$ cat src/rtl/alu_mul_seq_if.sv
// Operand/result bundle between alu_mul_seq, its requester and the shared datapath ALU.
// The slave modport is the multiplier's view; master is the requester/ALU side.
interface alu_mul_seq_if;
  logic        start_i;
  logic [31:0] mcand_i;
  logic [31:0] mplier_i;
  logic        busy_o;
  logic        done_o;
  logic [63:0] product_o;
  logic [31:0] alu_src1_o;
  logic [31:0] alu_src2_o;
  logic [3:0]  alu_ctrl_o;
  logic [31:0] alu_result_i;
  logic        alu_zero_i;

  modport slave (
    input  start_i, mcand_i, mplier_i, alu_result_i, alu_zero_i,
    output busy_o, done_o, product_o, alu_src1_o, alu_src2_o, alu_ctrl_o
  );

  modport master (
    output start_i, mcand_i, mplier_i, alu_result_i, alu_zero_i,
    input  busy_o, done_o, product_o, alu_src1_o, alu_src2_o, alu_ctrl_o
  );
endinterface

$ cat src/rtl/alu_mul_seq.sv
// 32x32->64 shift-add multiplier borrowing the datapath ALU; done_o 33 cycles after start (35 with
// ALU_MUL_SEQ_SIGNED_EN for two's-complement fix-up); start_i is ignored unless idle, no queuing.
module alu_mul_seq #(
  parameter logic [3:0] ALU_ADD_CODE  = 4'b0010,
  parameter logic [3:0] ALU_SUB_CODE  = 4'b0110,
  parameter logic [3:0] ALU_IDLE_CODE = 4'b0000
) (
  input logic         clk_i,
  input logic         rst_i,
  alu_mul_seq_if.slave bus
);

  typedef enum logic [2:0] {S_IDLE, S_RUN, S_FIX1, S_FIX2, S_DONE} state_t;

  state_t      r_state;
  state_t      w_state_nxt;
  logic [31:0] r_mc;
  logic [31:0] r_hi;
  logic [31:0] r_lo;
  logic [5:0]  r_cnt;
  logic [63:0] r_product;
`ifdef ALU_MUL_SEQ_SIGNED_EN
  logic [31:0] r_mp;
`endif

  logic [31:0] w_src1;
  logic [31:0] w_src2;
  logic [3:0]  w_ctrl;
  logic        w_busy;
  logic        w_done;
  logic        w_carry;
  logic [31:0] w_hi_nxt;
  logic [31:0] w_lo_nxt;

  always_comb begin
    w_state_nxt = r_state;
    w_src1      = '0;
    w_src2      = '0;
    w_ctrl      = ALU_IDLE_CODE;
    w_busy      = 1'b0;
    w_done      = 1'b0;
    w_carry     = 1'b0;
    w_hi_nxt    = r_hi;
    w_lo_nxt    = r_lo;
    case (r_state)
      S_IDLE: begin
        if (bus.start_i) w_state_nxt = S_RUN;
      end
      S_RUN: begin
        w_busy = 1'b1;
        w_src1 = r_hi;
        w_src2 = r_lo[0] ? r_mc : '0;
        w_ctrl = ALU_ADD_CODE;
        // ALU has no carry out; recover it from the operand and result MSBs
        w_carry = (w_src1[31] & w_src2[31]) |
                  ((w_src1[31] | w_src2[31]) & ~bus.alu_result_i[31]);
        {w_hi_nxt, w_lo_nxt} = {w_carry, bus.alu_result_i, r_lo[31:1]};
        if (r_cnt == 6'd31) begin
`ifdef ALU_MUL_SEQ_SIGNED_EN
          w_state_nxt = S_FIX1;
`else
          w_state_nxt = S_DONE;
`endif
        end
      end
`ifdef ALU_MUL_SEQ_SIGNED_EN
      S_FIX1: begin
        w_busy      = 1'b1;
        w_src1      = r_hi;
        w_src2      = r_mc[31] ? r_mp : '0;
        w_ctrl      = ALU_SUB_CODE;
        w_hi_nxt    = bus.alu_result_i;
        w_state_nxt = S_FIX2;
      end
      S_FIX2: begin
        w_busy      = 1'b1;
        w_src1      = r_hi;
        w_src2      = r_mp[31] ? r_mc : '0;
        w_ctrl      = ALU_SUB_CODE;
        w_hi_nxt    = bus.alu_result_i;
        w_state_nxt = S_DONE;
      end
`endif
      S_DONE: begin
        w_done      = 1'b1;
        w_state_nxt = S_IDLE;
      end
      default: w_state_nxt = S_IDLE;
    endcase
  end

  always_ff @(posedge clk_i) begin
    if (rst_i) begin
      r_state   <= S_IDLE;
      r_mc      <= '0;
      r_hi      <= '0;
      r_lo      <= '0;
      r_cnt     <= '0;
      r_product <= '0;
`ifdef ALU_MUL_SEQ_SIGNED_EN
      r_mp      <= '0;
`endif
    end else begin
      r_state <= w_state_nxt;
      if (r_state == S_IDLE) begin
        if (bus.start_i) begin
          r_mc  <= bus.mcand_i;
          r_lo  <= bus.mplier_i;
          r_hi  <= '0;
          r_cnt <= '0;
`ifdef ALU_MUL_SEQ_SIGNED_EN
          r_mp  <= bus.mplier_i;
`endif
        end
      end else begin
        r_hi <= w_hi_nxt;
        r_lo <= w_lo_nxt;
      end
      if (r_state == S_RUN) r_cnt <= r_cnt + 6'd1;
      // Captured on entry so product_o is already valid in the done_o cycle
      if (w_state_nxt == S_DONE) r_product <= {w_hi_nxt, w_lo_nxt};
    end
  end

`ifndef ALU_MUL_SEQ_SIGNED_EN
  logic w_unused_sub;
  assign w_unused_sub = ^ALU_SUB_CODE;
`endif
  logic w_unused_zero;
  assign w_unused_zero = bus.alu_zero_i;

  assign bus.busy_o     = w_busy;
  assign bus.done_o     = w_done;
  assign bus.product_o  = r_product;
  assign bus.alu_src1_o = w_src1;
  assign bus.alu_src2_o = w_src2;
  assign bus.alu_ctrl_o = w_ctrl;

endmodule

$ cat src/flat_wrapper.sv
// flat-port wrapper written by rule: the top's interface ports become plain ports
module alu_mul_seq_flat 
#(
  parameter logic [3:0] ALU_ADD_CODE  = 4'b0010,
  parameter logic [3:0] ALU_SUB_CODE  = 4'b0110,
  parameter logic [3:0] ALU_IDLE_CODE = 4'b0000
)
  (clk_i, rst_i, bus_start_i, bus_mcand_i, bus_mplier_i, bus_alu_result_i, bus_alu_zero_i, bus_busy_o, bus_done_o, bus_product_o, bus_alu_src1_o, bus_alu_src2_o, bus_alu_ctrl_o);
  alu_mul_seq_if bus_i ();
  input logic clk_i;
  input logic rst_i;
  input wire logic [$bits(bus_i.start_i)-1:0] bus_start_i;
  input wire logic [$bits(bus_i.mcand_i)-1:0] bus_mcand_i;
  input wire logic [$bits(bus_i.mplier_i)-1:0] bus_mplier_i;
  input wire logic [$bits(bus_i.alu_result_i)-1:0] bus_alu_result_i;
  input wire logic [$bits(bus_i.alu_zero_i)-1:0] bus_alu_zero_i;
  output wire logic [$bits(bus_i.busy_o)-1:0] bus_busy_o;
  output wire logic [$bits(bus_i.done_o)-1:0] bus_done_o;
  output wire logic [$bits(bus_i.product_o)-1:0] bus_product_o;
  output wire logic [$bits(bus_i.alu_src1_o)-1:0] bus_alu_src1_o;
  output wire logic [$bits(bus_i.alu_src2_o)-1:0] bus_alu_src2_o;
  output wire logic [$bits(bus_i.alu_ctrl_o)-1:0] bus_alu_ctrl_o;
  assign bus_i.start_i = bus_start_i;
  assign bus_i.mcand_i = bus_mcand_i;
  assign bus_i.mplier_i = bus_mplier_i;
  assign bus_i.alu_result_i = bus_alu_result_i;
  assign bus_i.alu_zero_i = bus_alu_zero_i;
  assign bus_busy_o = bus_i.busy_o;
  assign bus_done_o = bus_i.done_o;
  assign bus_product_o = bus_i.product_o;
  assign bus_alu_src1_o = bus_i.alu_src1_o;
  assign bus_alu_src2_o = bus_i.alu_src2_o;
  assign bus_alu_ctrl_o = bus_i.alu_ctrl_o;
  alu_mul_seq #(.ALU_ADD_CODE(ALU_ADD_CODE), .ALU_SUB_CODE(ALU_SUB_CODE), .ALU_IDLE_CODE(ALU_IDLE_CODE)) u_core (.clk_i(clk_i), .rst_i(rst_i), .bus(bus_i));
endmodule
$ cat config.mk
export PLATFORM = asap7
export DESIGN_NAME = alu_mul_seq_flat
export DESIGN_NICKNAME = d
export VERILOG_FILES = /design/src/rtl/alu_mul_seq_if.sv /design/src/rtl/alu_mul_seq.sv /design/src/flat_wrapper.sv
export SDC_FILE = /design/constraint.sdc
export NUM_CORES = 1
export LEC_CHECK = 0
export BUFFER_PORTS_ARGS = -buffer_cell BUFx4_ASAP7_75t_R
export CORE_MARGIN = 0.5
export CORE_UTILIZATION = 50
export CORNER = BC
export DETAILED_ROUTE_END_ITERATION = 7
export PLACE_DENSITY = 0.77
export SYNTH_ARGS = -nofsm -noshare
export SYNTH_HDL_FRONTEND = slang
export SYNTH_SLANG_ARGS = --single-unit
$ cat constraint.sdc
# times in ps, capacitances in fF
create_clock -name clk_i -period 250 [get_ports clk_i]
set_clock_uncertainty 5 [all_clocks]
set_input_delay 0 -clock clk_i [delete_from_list [all_inputs] [get_ports clk_i]]
set_output_delay 0 -clock clk_i [all_outputs]
set_load 2 [all_outputs]
$ cat asap7_excerpts/config.mk
# Some lines of asap7/config.mk
# A value set with ?= is a default, which the design's own settings replace.
export DONT_USE_CELLS          = *x1p*_ASAP7* *xp*_ASAP7*
export DONT_USE_CELLS          += SDF* ICG*
export IO_PLACER_H             ?= M4
export IO_PLACER_V             ?= M5
export MIN_ROUTING_LAYER       ?= M2
export MIN_CLK_ROUTING_LAYER   ?= M4
export MAX_ROUTING_LAYER       ?= M7
$ cat asap7_excerpts/tech.lef
# Some lines of asap7/lef/asap7_tech_1x_201209.lef
LAYER M1
  TYPE ROUTING ;
  DIRECTION VERTICAL ;
  PITCH 0.036 ;
  WIDTH 0.018 ;
END M1
LAYER M2
  TYPE ROUTING ;
  DIRECTION HORIZONTAL ;
  WIDTH 0.018 ;
  PITCH 0.045 0.036 ;
END M2
LAYER M3
  TYPE ROUTING ;
  DIRECTION VERTICAL ;
  PITCH 0.036 ;
  WIDTH 0.018 ;
END M3
LAYER M4
  TYPE ROUTING ;
  DIRECTION HORIZONTAL ;
  PITCH 0.048 ;
  WIDTH 0.024 ;
END M4
LAYER M5
  TYPE ROUTING ;
  DIRECTION VERTICAL ;
  PITCH 0.048 ;
  WIDTH 0.024 ;
END M5
LAYER M6
  TYPE ROUTING ;
  DIRECTION HORIZONTAL ;
  PITCH 0.064 ;
  WIDTH 0.032 ;
END M6
LAYER M7
  TYPE ROUTING ;
  DIRECTION VERTICAL ;
  PITCH 0.064 ;
  WIDTH 0.032 ;
  TYPE ROUTING ;
  DIRECTION VERTICAL ;
END M7
# Some lines of asap7/lef/asap7sc7p5t_28_R_1x_220121a.lef
SITE asap7sc7p5t
  CLASS CORE ;
  SIZE 0.054 BY 0.270 ;
END asap7sc7p5t
$ cat asap7_excerpts/setRC.tcl
# Some lines of asap7/setRC.tcl
# kohm/um and fF/um, for estimates until the routed wires are extracted.
set_layer_rc -layer M2 -resistance 4.62311E-02 -capacitance 1.84542E-01
set_layer_rc -layer M3 -resistance 3.63251E-02 -capacitance 1.53955E-01
set_layer_rc -layer M4 -resistance 2.03083E-02 -capacitance 1.89434E-01
set_layer_rc -layer M5 -resistance 1.93005E-02 -capacitance 1.71593E-01
set_layer_rc -layer M6 -resistance 1.18619E-02 -capacitance 1.76146E-01
set_layer_rc -layer M7 -resistance 1.25311E-02 -capacitance 1.47030E-01
set_wire_rc -signal -resistance 3.23151E-02 -capacitance 1.73323E-01
set_wire_rc -clock -resistance 5.13971E-02 -capacitance 1.44549E-01
$ cat asap7_excerpts/cells.lib
/* An excerpt, not the whole library; the values are those that the flow read. It holds, for a
   selection of cell families, the type with the most total area after synthesis. Some cells of the
   worst setup path after synthesis are included. Delay tables are given for some arcs of that path,
   cut to the rows and columns near its slews and loads. Where several tables fit an arc's edges,
   the slowest sets its delay; tables that set no delay on this path are left out. The other tables
   are samples, cut to their first index points. Units and nominal conditions, the same in each
   file, are given once. Other cells, attributes and tables are omitted. */
/* asap7/lib/NLDM/asap7sc7p5t_AO_RVT_FF_nldm_211120.lib.gz */
library (asap7sc7p5t_AO_RVT_FF_nldm_211120) {
  delay_model : table_lookup;
  capacitive_load_unit (1,ff);
  leakage_power_unit : "1pW";
  time_unit : "1ps";
  voltage_unit : "1V";
  nom_temperature : 0;
  nom_voltage : 0.77;
  operating_conditions (PVT_0P77V_0C) {
    process : 1;
    temperature : 0;
    voltage : 0.77;
  }
  lu_table_template (delay_template_7x7_x1) {
    variable_1 : input_net_transition;
    variable_2 : total_output_net_capacitance;
  }
  cell (AO221x1_ASAP7_75t_R) {
    area : 0.1458;
    pin (Y) {
      direction : output;
      function : "(A1 * A2) + (B1 * B2) + (C)";
      timing () {
        related_pin : "C";
        timing_sense : positive_unate;
        timing_type : combinational;
        when : "(A1 * !A2 * B1 * !B2)";
        cell_fall (delay_template_7x7_x1) {
          index_1 ("10, 20");
          index_2 ("0.72, 1.44, 2.88");
          values ( \
            "22.1031, 24.6781, 28.9409", \
            "24.3661, 26.9338, 31.2034" \
          );
        }
      }
    }
    pin (A1) {
      direction : input;
      capacitance : 0.524398;
    }
    pin (A2) {
      direction : input;
      capacitance : 0.490212;
    }
    pin (B1) {
      direction : input;
      capacitance : 0.570435;
    }
    pin (B2) {
      direction : input;
      capacitance : 0.537586;
    }
    pin (C) {
      direction : input;
      capacitance : 0.534412;
    }
  }
  cell (AOI21x1_ASAP7_75t_R) {
    area : 0.11664;
    pin (Y) {
      direction : output;
      function : "(!A1 * !B) + (!A2 * !B)";
      timing () {
        related_pin : "A2";
        timing_sense : negative_unate;
        timing_type : combinational;
        cell_rise (delay_template_7x7_x1) {
          index_1 ("5, 10, 20");
          index_2 ("0.36, 0.72");
          values ( \
            "6.61904, 7.57595", \
            "7.76555, 8.77546", \
            "9.39493, 10.5845" \
          );
        }
      }
    }
    pin (A1) {
      direction : input;
      capacitance : 1.23979;
    }
    pin (A2) {
      direction : input;
      capacitance : 1.08977;
    }
    pin (B) {
      direction : input;
      capacitance : 1.24162;
    }
  }
}
/* asap7/lib/NLDM/asap7sc7p5t_INVBUF_RVT_FF_nldm_220122.lib.gz */
library (asap7sc7p5t_INVBUF_RVT_FF_nldm_211120) {
  lu_table_template (delay_template_7x7_x1) {
    variable_1 : input_net_transition;
    variable_2 : total_output_net_capacitance;
  }
  cell (BUFx6f_ASAP7_75t_R) {
    area : 0.1458;
    pin (Y) {
      direction : output;
      function : "A";
      timing () {
        related_pin : "A";
        timing_sense : positive_unate;
        timing_type : combinational;
        cell_fall (delay_template_7x7_x1) {
          index_1 ("20, 40, 80");
          index_2 ("5.76, 11.52");
          values ( \
            "18.0847, 20.795", \
            "22.59, 25.426", \
            "28.9333, 31.9833" \
          );
        }
      }
    }
    pin (A) {
      direction : input;
      capacitance : 1.33316;
    }
  }
}
/* asap7/lib/NLDM/asap7sc7p5t_OA_RVT_FF_nldm_211120.lib.gz */
library (asap7sc7p5t_OA_RVT_FF_nldm_211120) {
  power_lut_template (power_template_7x7_x1) {
    variable_1 : input_transition_time;
    variable_2 : total_output_net_capacitance;
  }
  cell (OA21x2_ASAP7_75t_R) {
    area : 0.10206;
    leakage_power () {
      value : 118.393;
    }
    pin (Y) {
      direction : output;
      function : "(A1 * B) + (A2 * B)";
      internal_power () {
        related_pin : "B";
        when : "(!A1 * A2)";
        rise_power (power_template_7x7_x1) {
          index_1 ("5, 10");
          index_2 ("1.44, 2.88, 5.76");
          values ( \
            "0.2211, 0.231332, 0.242734", \
            "0.215092, 0.224645, 0.236653" \
          );
        }
      }
    }
    pin (A1) {
      direction : input;
      capacitance : 0.618357;
    }
    pin (A2) {
      direction : input;
      capacitance : 0.64849;
    }
    pin (B) {
      direction : input;
      capacitance : 0.636321;
    }
  }
}
/* asap7/lib/NLDM/asap7sc7p5t_SIMPLE_RVT_FF_nldm_211120.lib.gz */
library (asap7sc7p5t_SIMPLE_RVT_FF_nldm_250407) {
  lu_table_template (delay_template_7x7) {
    variable_1 : input_net_transition;
    variable_2 : total_output_net_capacitance;
  }
  cell (AND2x2_ASAP7_75t_R) {
    area : 0.08748;
    cell_leakage_power : 91.3895;
    leakage_power () {
      value : 91.3895;
    }
    pin (Y) {
      direction : output;
      function : "(A * B)";
    }
    pin (A) {
      direction : input;
      capacitance : 0.565527;
    }
    pin (B) {
      direction : input;
      capacitance : 0.577011;
    }
  }
  cell (NOR2x1_ASAP7_75t_R) {
    area : 0.08748;
    cell_leakage_power : 45.8729;
    leakage_power () {
      value : 45.8729;
    }
    pin (Y) {
      direction : output;
      function : "(!A * !B)";
    }
    pin (A) {
      direction : input;
      capacitance : 1.08944;
    }
    pin (B) {
      direction : input;
      capacitance : 1.10419;
    }
  }
  cell (OR3x2_ASAP7_75t_R) {
    area : 0.10206;
    pin (Y) {
      direction : output;
      function : "(A) + (B) + (C)";
      timing () {
        related_pin : "B";
        timing_sense : positive_unate;
        timing_type : combinational;
        cell_fall (delay_template_7x7) {
          index_1 ("10, 20, 40");
          index_2 ("2.88, 5.76");
          values ( \
            "27.8852, 32.607", \
            "30.1221, 34.8466", \
            "34.3458, 39.1263" \
          );
        }
      }
    }
    pin (A) {
      direction : input;
      capacitance : 0.654571;
    }
    pin (B) {
      direction : input;
      capacitance : 0.613134;
    }
    pin (C) {
      direction : input;
      capacitance : 0.643408;
    }
  }
  cell (OR5x2_ASAP7_75t_R) {
    area : 0.13122;
    pin (Y) {
      direction : output;
      function : "(A) + (B) + (C) + (D) + (E)";
      timing () {
        related_pin : "E";
        timing_sense : positive_unate;
        timing_type : combinational;
        cell_fall (delay_template_7x7) {
          index_1 ("10, 20, 40");
          index_2 ("2.88, 5.76");
          values ( \
            "43.2119, 48.9314", \
            "44.6497, 50.3752", \
            "47.094, 52.8211" \
          );
        }
      }
    }
    pin (A) {
      direction : input;
      capacitance : 0.567263;
    }
    pin (B) {
      direction : input;
      capacitance : 0.522543;
    }
    pin (C) {
      direction : input;
      capacitance : 0.520554;
    }
    pin (D) {
      direction : input;
      capacitance : 0.52043;
    }
    pin (E) {
      direction : input;
      capacitance : 0.562403;
    }
  }
}
/* asap7/lib/NLDM/asap7sc7p5t_SEQ_RVT_FF_nldm_220123.lib */
library (asap7sc7p5t_SEQ_RVT_FF_nldm_220123) {
  lu_table_template (delay_template_7x7) {
    variable_1 : input_net_transition;
    variable_2 : total_output_net_capacitance;
  }
  power_lut_template (passive_power_template_7x1) {
    variable_1 : input_transition_time;
  }
  cell (DFFHQNx1_ASAP7_75t_R) {
    area : 0.2916;
    leakage_power () {
      value : 150.698;
    }
    pin (QN) {
      direction : output;
      function : "IQN";
      timing () {
        related_pin : "CLK";
        timing_sense : non_unate;
        timing_type : rising_edge;
        cell_fall (delay_template_7x7) {
          index_1 ("5, 10, 20");
          index_2 ("2.88, 5.76, 11.52");
          values ( \
            "41.5655, 50.4255, 65.2031", \
            "43.095, 51.954, 66.7169", \
            "45.8049, 54.6668, 69.46" \
          );
        }
      }
    }
    pin (CLK) {
      direction : input;
      capacitance : 0.52201;
      internal_power () {
        when : "(!D * !QN)";
        fall_power (passive_power_template_7x1) {
          index_1 ("5, 10, 20");
          values ( \
            "0.729938, 0.724046, 0.718802" \
          );
        }
      }
    }
    pin (D) {
      direction : input;
      capacitance : 0.62135;
    }
    ff (IQN,IQNN) {
      clocked_on : "CLK";
      next_state : "!D";
    }
  }
}
Word-level counts from Yosys, hierarchy flattened
Cells that the tools add are included.
Widths: inputs -> output; s select.
{ "totals": {"reg_bits": 169, "latchBits": 0, "ramBits": 0, "romBits": 0, "inputBits": 100, "out_inout_bits": 134, "elab_cells": 40, "n_memories": 0} }
{ "classes": {"addsub": 1, "n_mul": 0, "n_div": 0, "n_lt_le_gt_ge": 0, "n_eq_ne": 5, "n_shift": 0, "mux": 18, "n_bitwise": 5, "n_reduce_logical": 5} }
{ "op_table": {"columns": ["cell", "n"], "rows": [
  ["$mux 32", 9],
  ["$mux 6", 3],
  ["$add 6x1->6 const B", 1],
  ["$eq 3x3->1 const B", 2],
  ["$eq 6x5->1 const B", 1],
  ["$mux 3", 2],
  ["$pmux 3 s2", 1],
  ["$reduce_and 2->1", 2],
  ["$reduce_bool 2->1", 2],
  ["$eq 3x1->1 const B", 1],
  ["$logic_not 3->1", 1],
  ["$and 1x1->1", 2],
  ["$mux 1", 2],
  ["$mux 2", 1],
  ["$ne 2x2->1 const B", 1],
  ["$or 1x1->1", 2],
  ["$not 1->1", 1]
]} }

Depth between registers and ports, before layout
{ "logic_depth": {"depth_word": 6, "ltp_mapped": 7, "ltp_nobuf": 5} }

Worst setup path before layout
OpenSTA, ideal clock, no wires.
{ "synth_path": {"path_type": "register to register", "start": "register u_core.r_cnt[1]", "end": "register u_core.r_product[63], in the netlist u_core.bus.product_o[63]", "setup_ps": 14.4, "arrival_ps": 182.1, "required_ps": 230.6, "slack_ps": 48.6, "path_stages_with_launch": 6, "path_buffers": 1, "period_less_slack_ps": 201.4, "cell_sequence": "DFFHQNx1 > OR3x2 > OR5x2 > BUFx6f > AO221x1 > AOI21x1"} }
{ "synth_between": {"elab_chain_cells": 4} }
{ "synth_lines": {"columns": ["item", "line", "source"], "rows": [
  ["start: declaration", "alu_mul_seq.sv:20", "logic [5:0] r_cnt;"],
  ["start signal: assignment", "alu_mul_seq.sv:119", "if (r_state == S_RUN) r_cnt <= r_cnt + 6'd1;"],
  ["$eq 6x5->1", "alu_mul_seq.sv:58", "if (r_cnt == 6'd31) begin"],
  ["$mux 3", "alu_mul_seq.sv:58", null],
  ["$pmux 3 s2", "alu_mul_seq.sv:45", "case (r_state)"],
  ["$eq 3x3->1", "alu_mul_seq.sv:121", "if (w_state_nxt == S_DONE) r_product <= {w_hi_nxt, w_lo_nxt};"],
  ["end signal: assignment", "alu_mul_seq.sv:121", null],
  ["end: declaration", "alu_mul_seq.sv:21", "logic [63:0] r_product;"]
]} }
Every way passes these cells.
A chain may end at the register's enable or synchronous reset.

Worst setup path after layout
{ "layout_path": {"start": "register u_core.r_state[2]", "end": "output bus_alu_src2_o[14]"} }
{ "layout_between": {"elab_chain_cells": 2} }
{ "layout_lines": {"columns": ["item", "line", "source"], "rows": [
  ["start: declaration", "alu_mul_seq.sv:15", "state_t r_state;"],
  ["start signal: assignment", "alu_mul_seq.sv:104", "r_state <= w_state_nxt;"],
  ["$eq 3x1->1", "alu_mul_seq.sv:45", null],
  ["$mux 32", "alu_mul_seq.sv:45", null],
  ["end: declaration", "flat_wrapper.sv:21", "output wire logic [$bits(bus_i.alu_src2_o)-1:0] bus_alu_src2_o;"]
]} }
Every way passes these cells.

The excerpt's cells in the synthesized netlist
{ "synth_cells_by_type": {"columns": ["cell_type", "n", "area_um2"], "rows": [
  ["DFFHQNx1", 168, 48.989],
  ["OA21x2", 97, 9.900],
  ["NOR2x1", 100, 8.748],
  ["AND2x2", 96, 8.398],
  ["AOI21x1", 4, 0.467],
  ["AO221x1", 2, 0.292],
  ["BUFx6f", 1, 0.146],
  ["OR5x2", 1, 0.131],
  ["OR3x2", 1, 0.102],
  ["types not in the excerpt (24)", 400, 33.038],
  ["total", 870, 110.210]
]} }

Cell delays on the worst setup path before layout
OpenSTA, ideal clock, no wires.
{ "synth_launch": {"path_type": "register to register", "launch_clock_arrival_ps": 0.0} }
{ "synth_arcs": {"columns": ["cell_type", "arc", "edges", "input_transition_ps", "fanout", "output_load_fF", "arc_delay_ps"], "rows": [
  ["DFFHQNx1", "CLK -> QN", "rise -> fall", 0.0, 6, 5.11, 46.9],
  ["OR3x2", "B -> Y", "fall -> fall", 35.2, 6, 4.18, 35.5],
  ["OR5x2", "E -> Y", "fall -> fall", 17.5, 6, 4.56, 47.6],
  ["BUFx6f", "A -> Y", "fall -> fall", 22.5, 10, 8.22, 19.8],
  ["AO221x1", "C -> Y", "fall -> fall", 10.8, 1, 1.09, 23.6],
  ["AOI21x1", "A2 -> Y", "fall -> rise", 10.9, 1, 0.62, 8.7]
]} }
{ "synth_path_end": {"arrival_ps": 182.1, "required_ps": 230.6, "slack_ps": 48.6} }

==> results.toml <==
[outcome]
status = "complete, no violations"

[critical_path]
regToRegSetupSlack_ps = 28
crit_path_start_kind = "flip-flop"
setup.worst_path.end_class = "output pin"
arrival_ps = 237
required_ps = 245
worstPathMaxFanout = 32
critical_path_class = "flip-flop to output pin"

[die]
start_util_pct = 51.09
std_cell_rows = 54
die_h_microns = 15.85
core_sq_um = 215.7
io_pins = 234
die_area_sq_um = 251.1
die_w_microns = 15.85

[synthesis]
synth_fa_ha_area_share_pct = 0
yosysSeqAreaShare_pct = 44.45
netlist-cell-type-count = 33
syn_inst = 870
ys.flop_type = "DFFHQNx1"
synth-xor-area-share_pct = 0
synth-warning-count = 1
ys_async_sr_fraction_pct = 0
synth_comb_area_leader = "simple AND/OR/NAND/NOR gates"
synth-simple-area-share_pct = 25.24
ys_seq_elements = 168
synth.avg_cell_area_sq_um = 0.1267
synth_compound_area_share_pct = 20.99
syn_area_sq_um = 110.2

[timing]
timing.slew.headroom_pct = 71.36
min_period_over_period_pct = 96.85
timing.fmax_ghz = 4.130
worst_pin_slew_ps = 91.64
finalMaxSlewViolations = 0
post-route-min-period_ps = 242.1
final_hold_viol_count = 0
rsz0062_at_grt = "true"
hold_slack_ps = 1.882
setup_viol = 0

[layout]
area_delta_synth_final_pct = 55.63
seq_area_sq_um = 49.00
diodes = 0
drive_above_1_share_pct = 65.44
final_common_cell = "BUFx2"
fin_nets = 1604
fillers = 915
most-common-layout-cells = "BUFx2 (437), BUFx4 (231), DFFHQNx1 (167)"
multiInputGateArea_sq_um = 51.15

[clock_tree]
clkSinkCount = 168
insertion_delay_ps = 63
cts_max_level = 4
clk_pin_slew_worst_paths_ps = 13
cts_tree = "built"
cts_root_buffer = "BUFx4"
numCtsBuffers = 17
clock_path_buffers = 2

[pwr]
max-vdd-ir-drop_mv = 6.999
finalPower_w = 0.002515
cellPowerDensity_nw_per_um2 = 14660
leakage_nw = 117.2

[global_routing]
grt.total_usage_pct = 12.48
grt_start_max_net_pins = 49
grt_pass1_vias = 8876
gr-total-overflow = 0
grt_first_pass_wirelength_mm = 4.050

[detailed_routing]
ant_nets = 0
vias = 10280
first_pass_iters = 4
drt_wl_total_mm = 2.956
routed_via_density = 6.332
drt-initial-drc-count = 149
drcViolationCount = 0
wl_per_cell_microns = 1.820

[placement]
post-dp-hpwl_mm = 1.551
io_buffers = 229
place_congestion = 0.5448

[job]
drv_cap = 0

[worst_hold_path]
hold_path.class = "input pin to flip-flop"
[worst paths after layout]
path              cells after the start                       end                  from
hold reg to reg                       2           u_core.r_hi[30]       u_core.r_hi[30]
setup / recovery                      5        bus_alu_src2_o[14]     u_core.r_state[2]
setup reg to reg                      5  u_core.bus.product_o[41]       u_core.r_cnt[1]
hold / removal                        6  u_core.bus.product_o[60]  bus_alu_result_i[29]
[logic make-up after synthesis]
logic type | count (synthesis)
buffers and inverters | 178
and+or+nand+nor | 314
AOI/OAI and AO/OA | 209
DFF | 168
other | 1
[through the flow]
step           setup TNS (ps)  instances  cell area [sq um]  utilization [%]  worst slack [ps]
2_1_floorplan               0        872              110.3                -             48.56
3_3_place_gp                0       1156              133.7            61.99             33.35
3_5_place_dp                0       1156              133.7            61.99             31.47
4_1_cts                     0       1428              157.1            72.81            0.2768
5_1_grt                -4.738       1624              171.5            79.51            -2.244
6_report                    0       1624              171.5            79.51             7.865
[per-layer routing]
metal | share of wire, % | GRT usage, % | wire, microns
M5 | 3.8 | 3.860 | 112
M7 | 0 | 0 | 0
M4 | 10 | 4.264 | 299
M3 | 52 | 25.54 | 1544
M2 | 34 | 27.22 | 1000
M6 | 0 | 0 | 0
[critical path, stage by stage, from the launching register on]
cell and delay, ps:
DFFHQNx2 51, INVx2 17, OR3x1 24, BUFx5 30
NOR2x1 15, BUFx4 22
[cells in the mapped netlist (2+ instances only)]
cell type	count	area share [%]
OR2x2	2	0.16
AO21x1	5	0.40
OR3x1	7	0.56
DFFHQNx1	168	44
OA21x2	97	9.0
AOI21x1	4	0.42
INVx1	102	4.0
AND3x1	33	2.6
OAI21x1	2	0.21
BUFx3	11	0.87
OR4x2	2	0.21
AO221x1	2	0.26
NAND2x1	66	5.2
AO32x1	31	3.3
NOR2x1	100	7.9
OA211x2	64	6.8
AND2x2	96	7.6
BUFx2	63	4.2
[what timing repair did]
| action | in CTS | in global routing |
|---|---|---|
| endpoints found under the hold margin | 135 | 95 |
| gates resized for setup | 2 | 8 |
| pin swaps | 1 | 0 |
| hold buffers | 239 | 195 |
| setup endpoints to repair | 30 | 54 |
| cloned | 0 | 1 |
| setup buffers | 2 | 0 |
[area by class of cell]
cell class	instances	share of cell area, %
inverter	103	2.652
clock buffer	24	2.805
sequential	168	28.57
timing repair buffer	688	33.75
clock inverter	7	0.4930
multi-input combinational	523	29.82
tie	3	0.07650
tap	108	1.836
[sequential cells by signal, indices dropped and copies added, names as in the netlist]
register              count
u_core.bus.product_o     64
u_core.r_state            2
u_core.r_cnt              6
u_core.r_mc              32
u_core.r_hi              32
u_core.r_lo              32
[power by group]
part           switching, W  total [W]  leakage, nW  internal (W)
Clock              0.000410   0.000964         5.05      0.000554
Combinational      0.000177   0.000450         84.6      0.000273
Sequential        0.0000345    0.00110         27.5       0.00107
No activity file was read; power rests on OpenSTA's default activity.
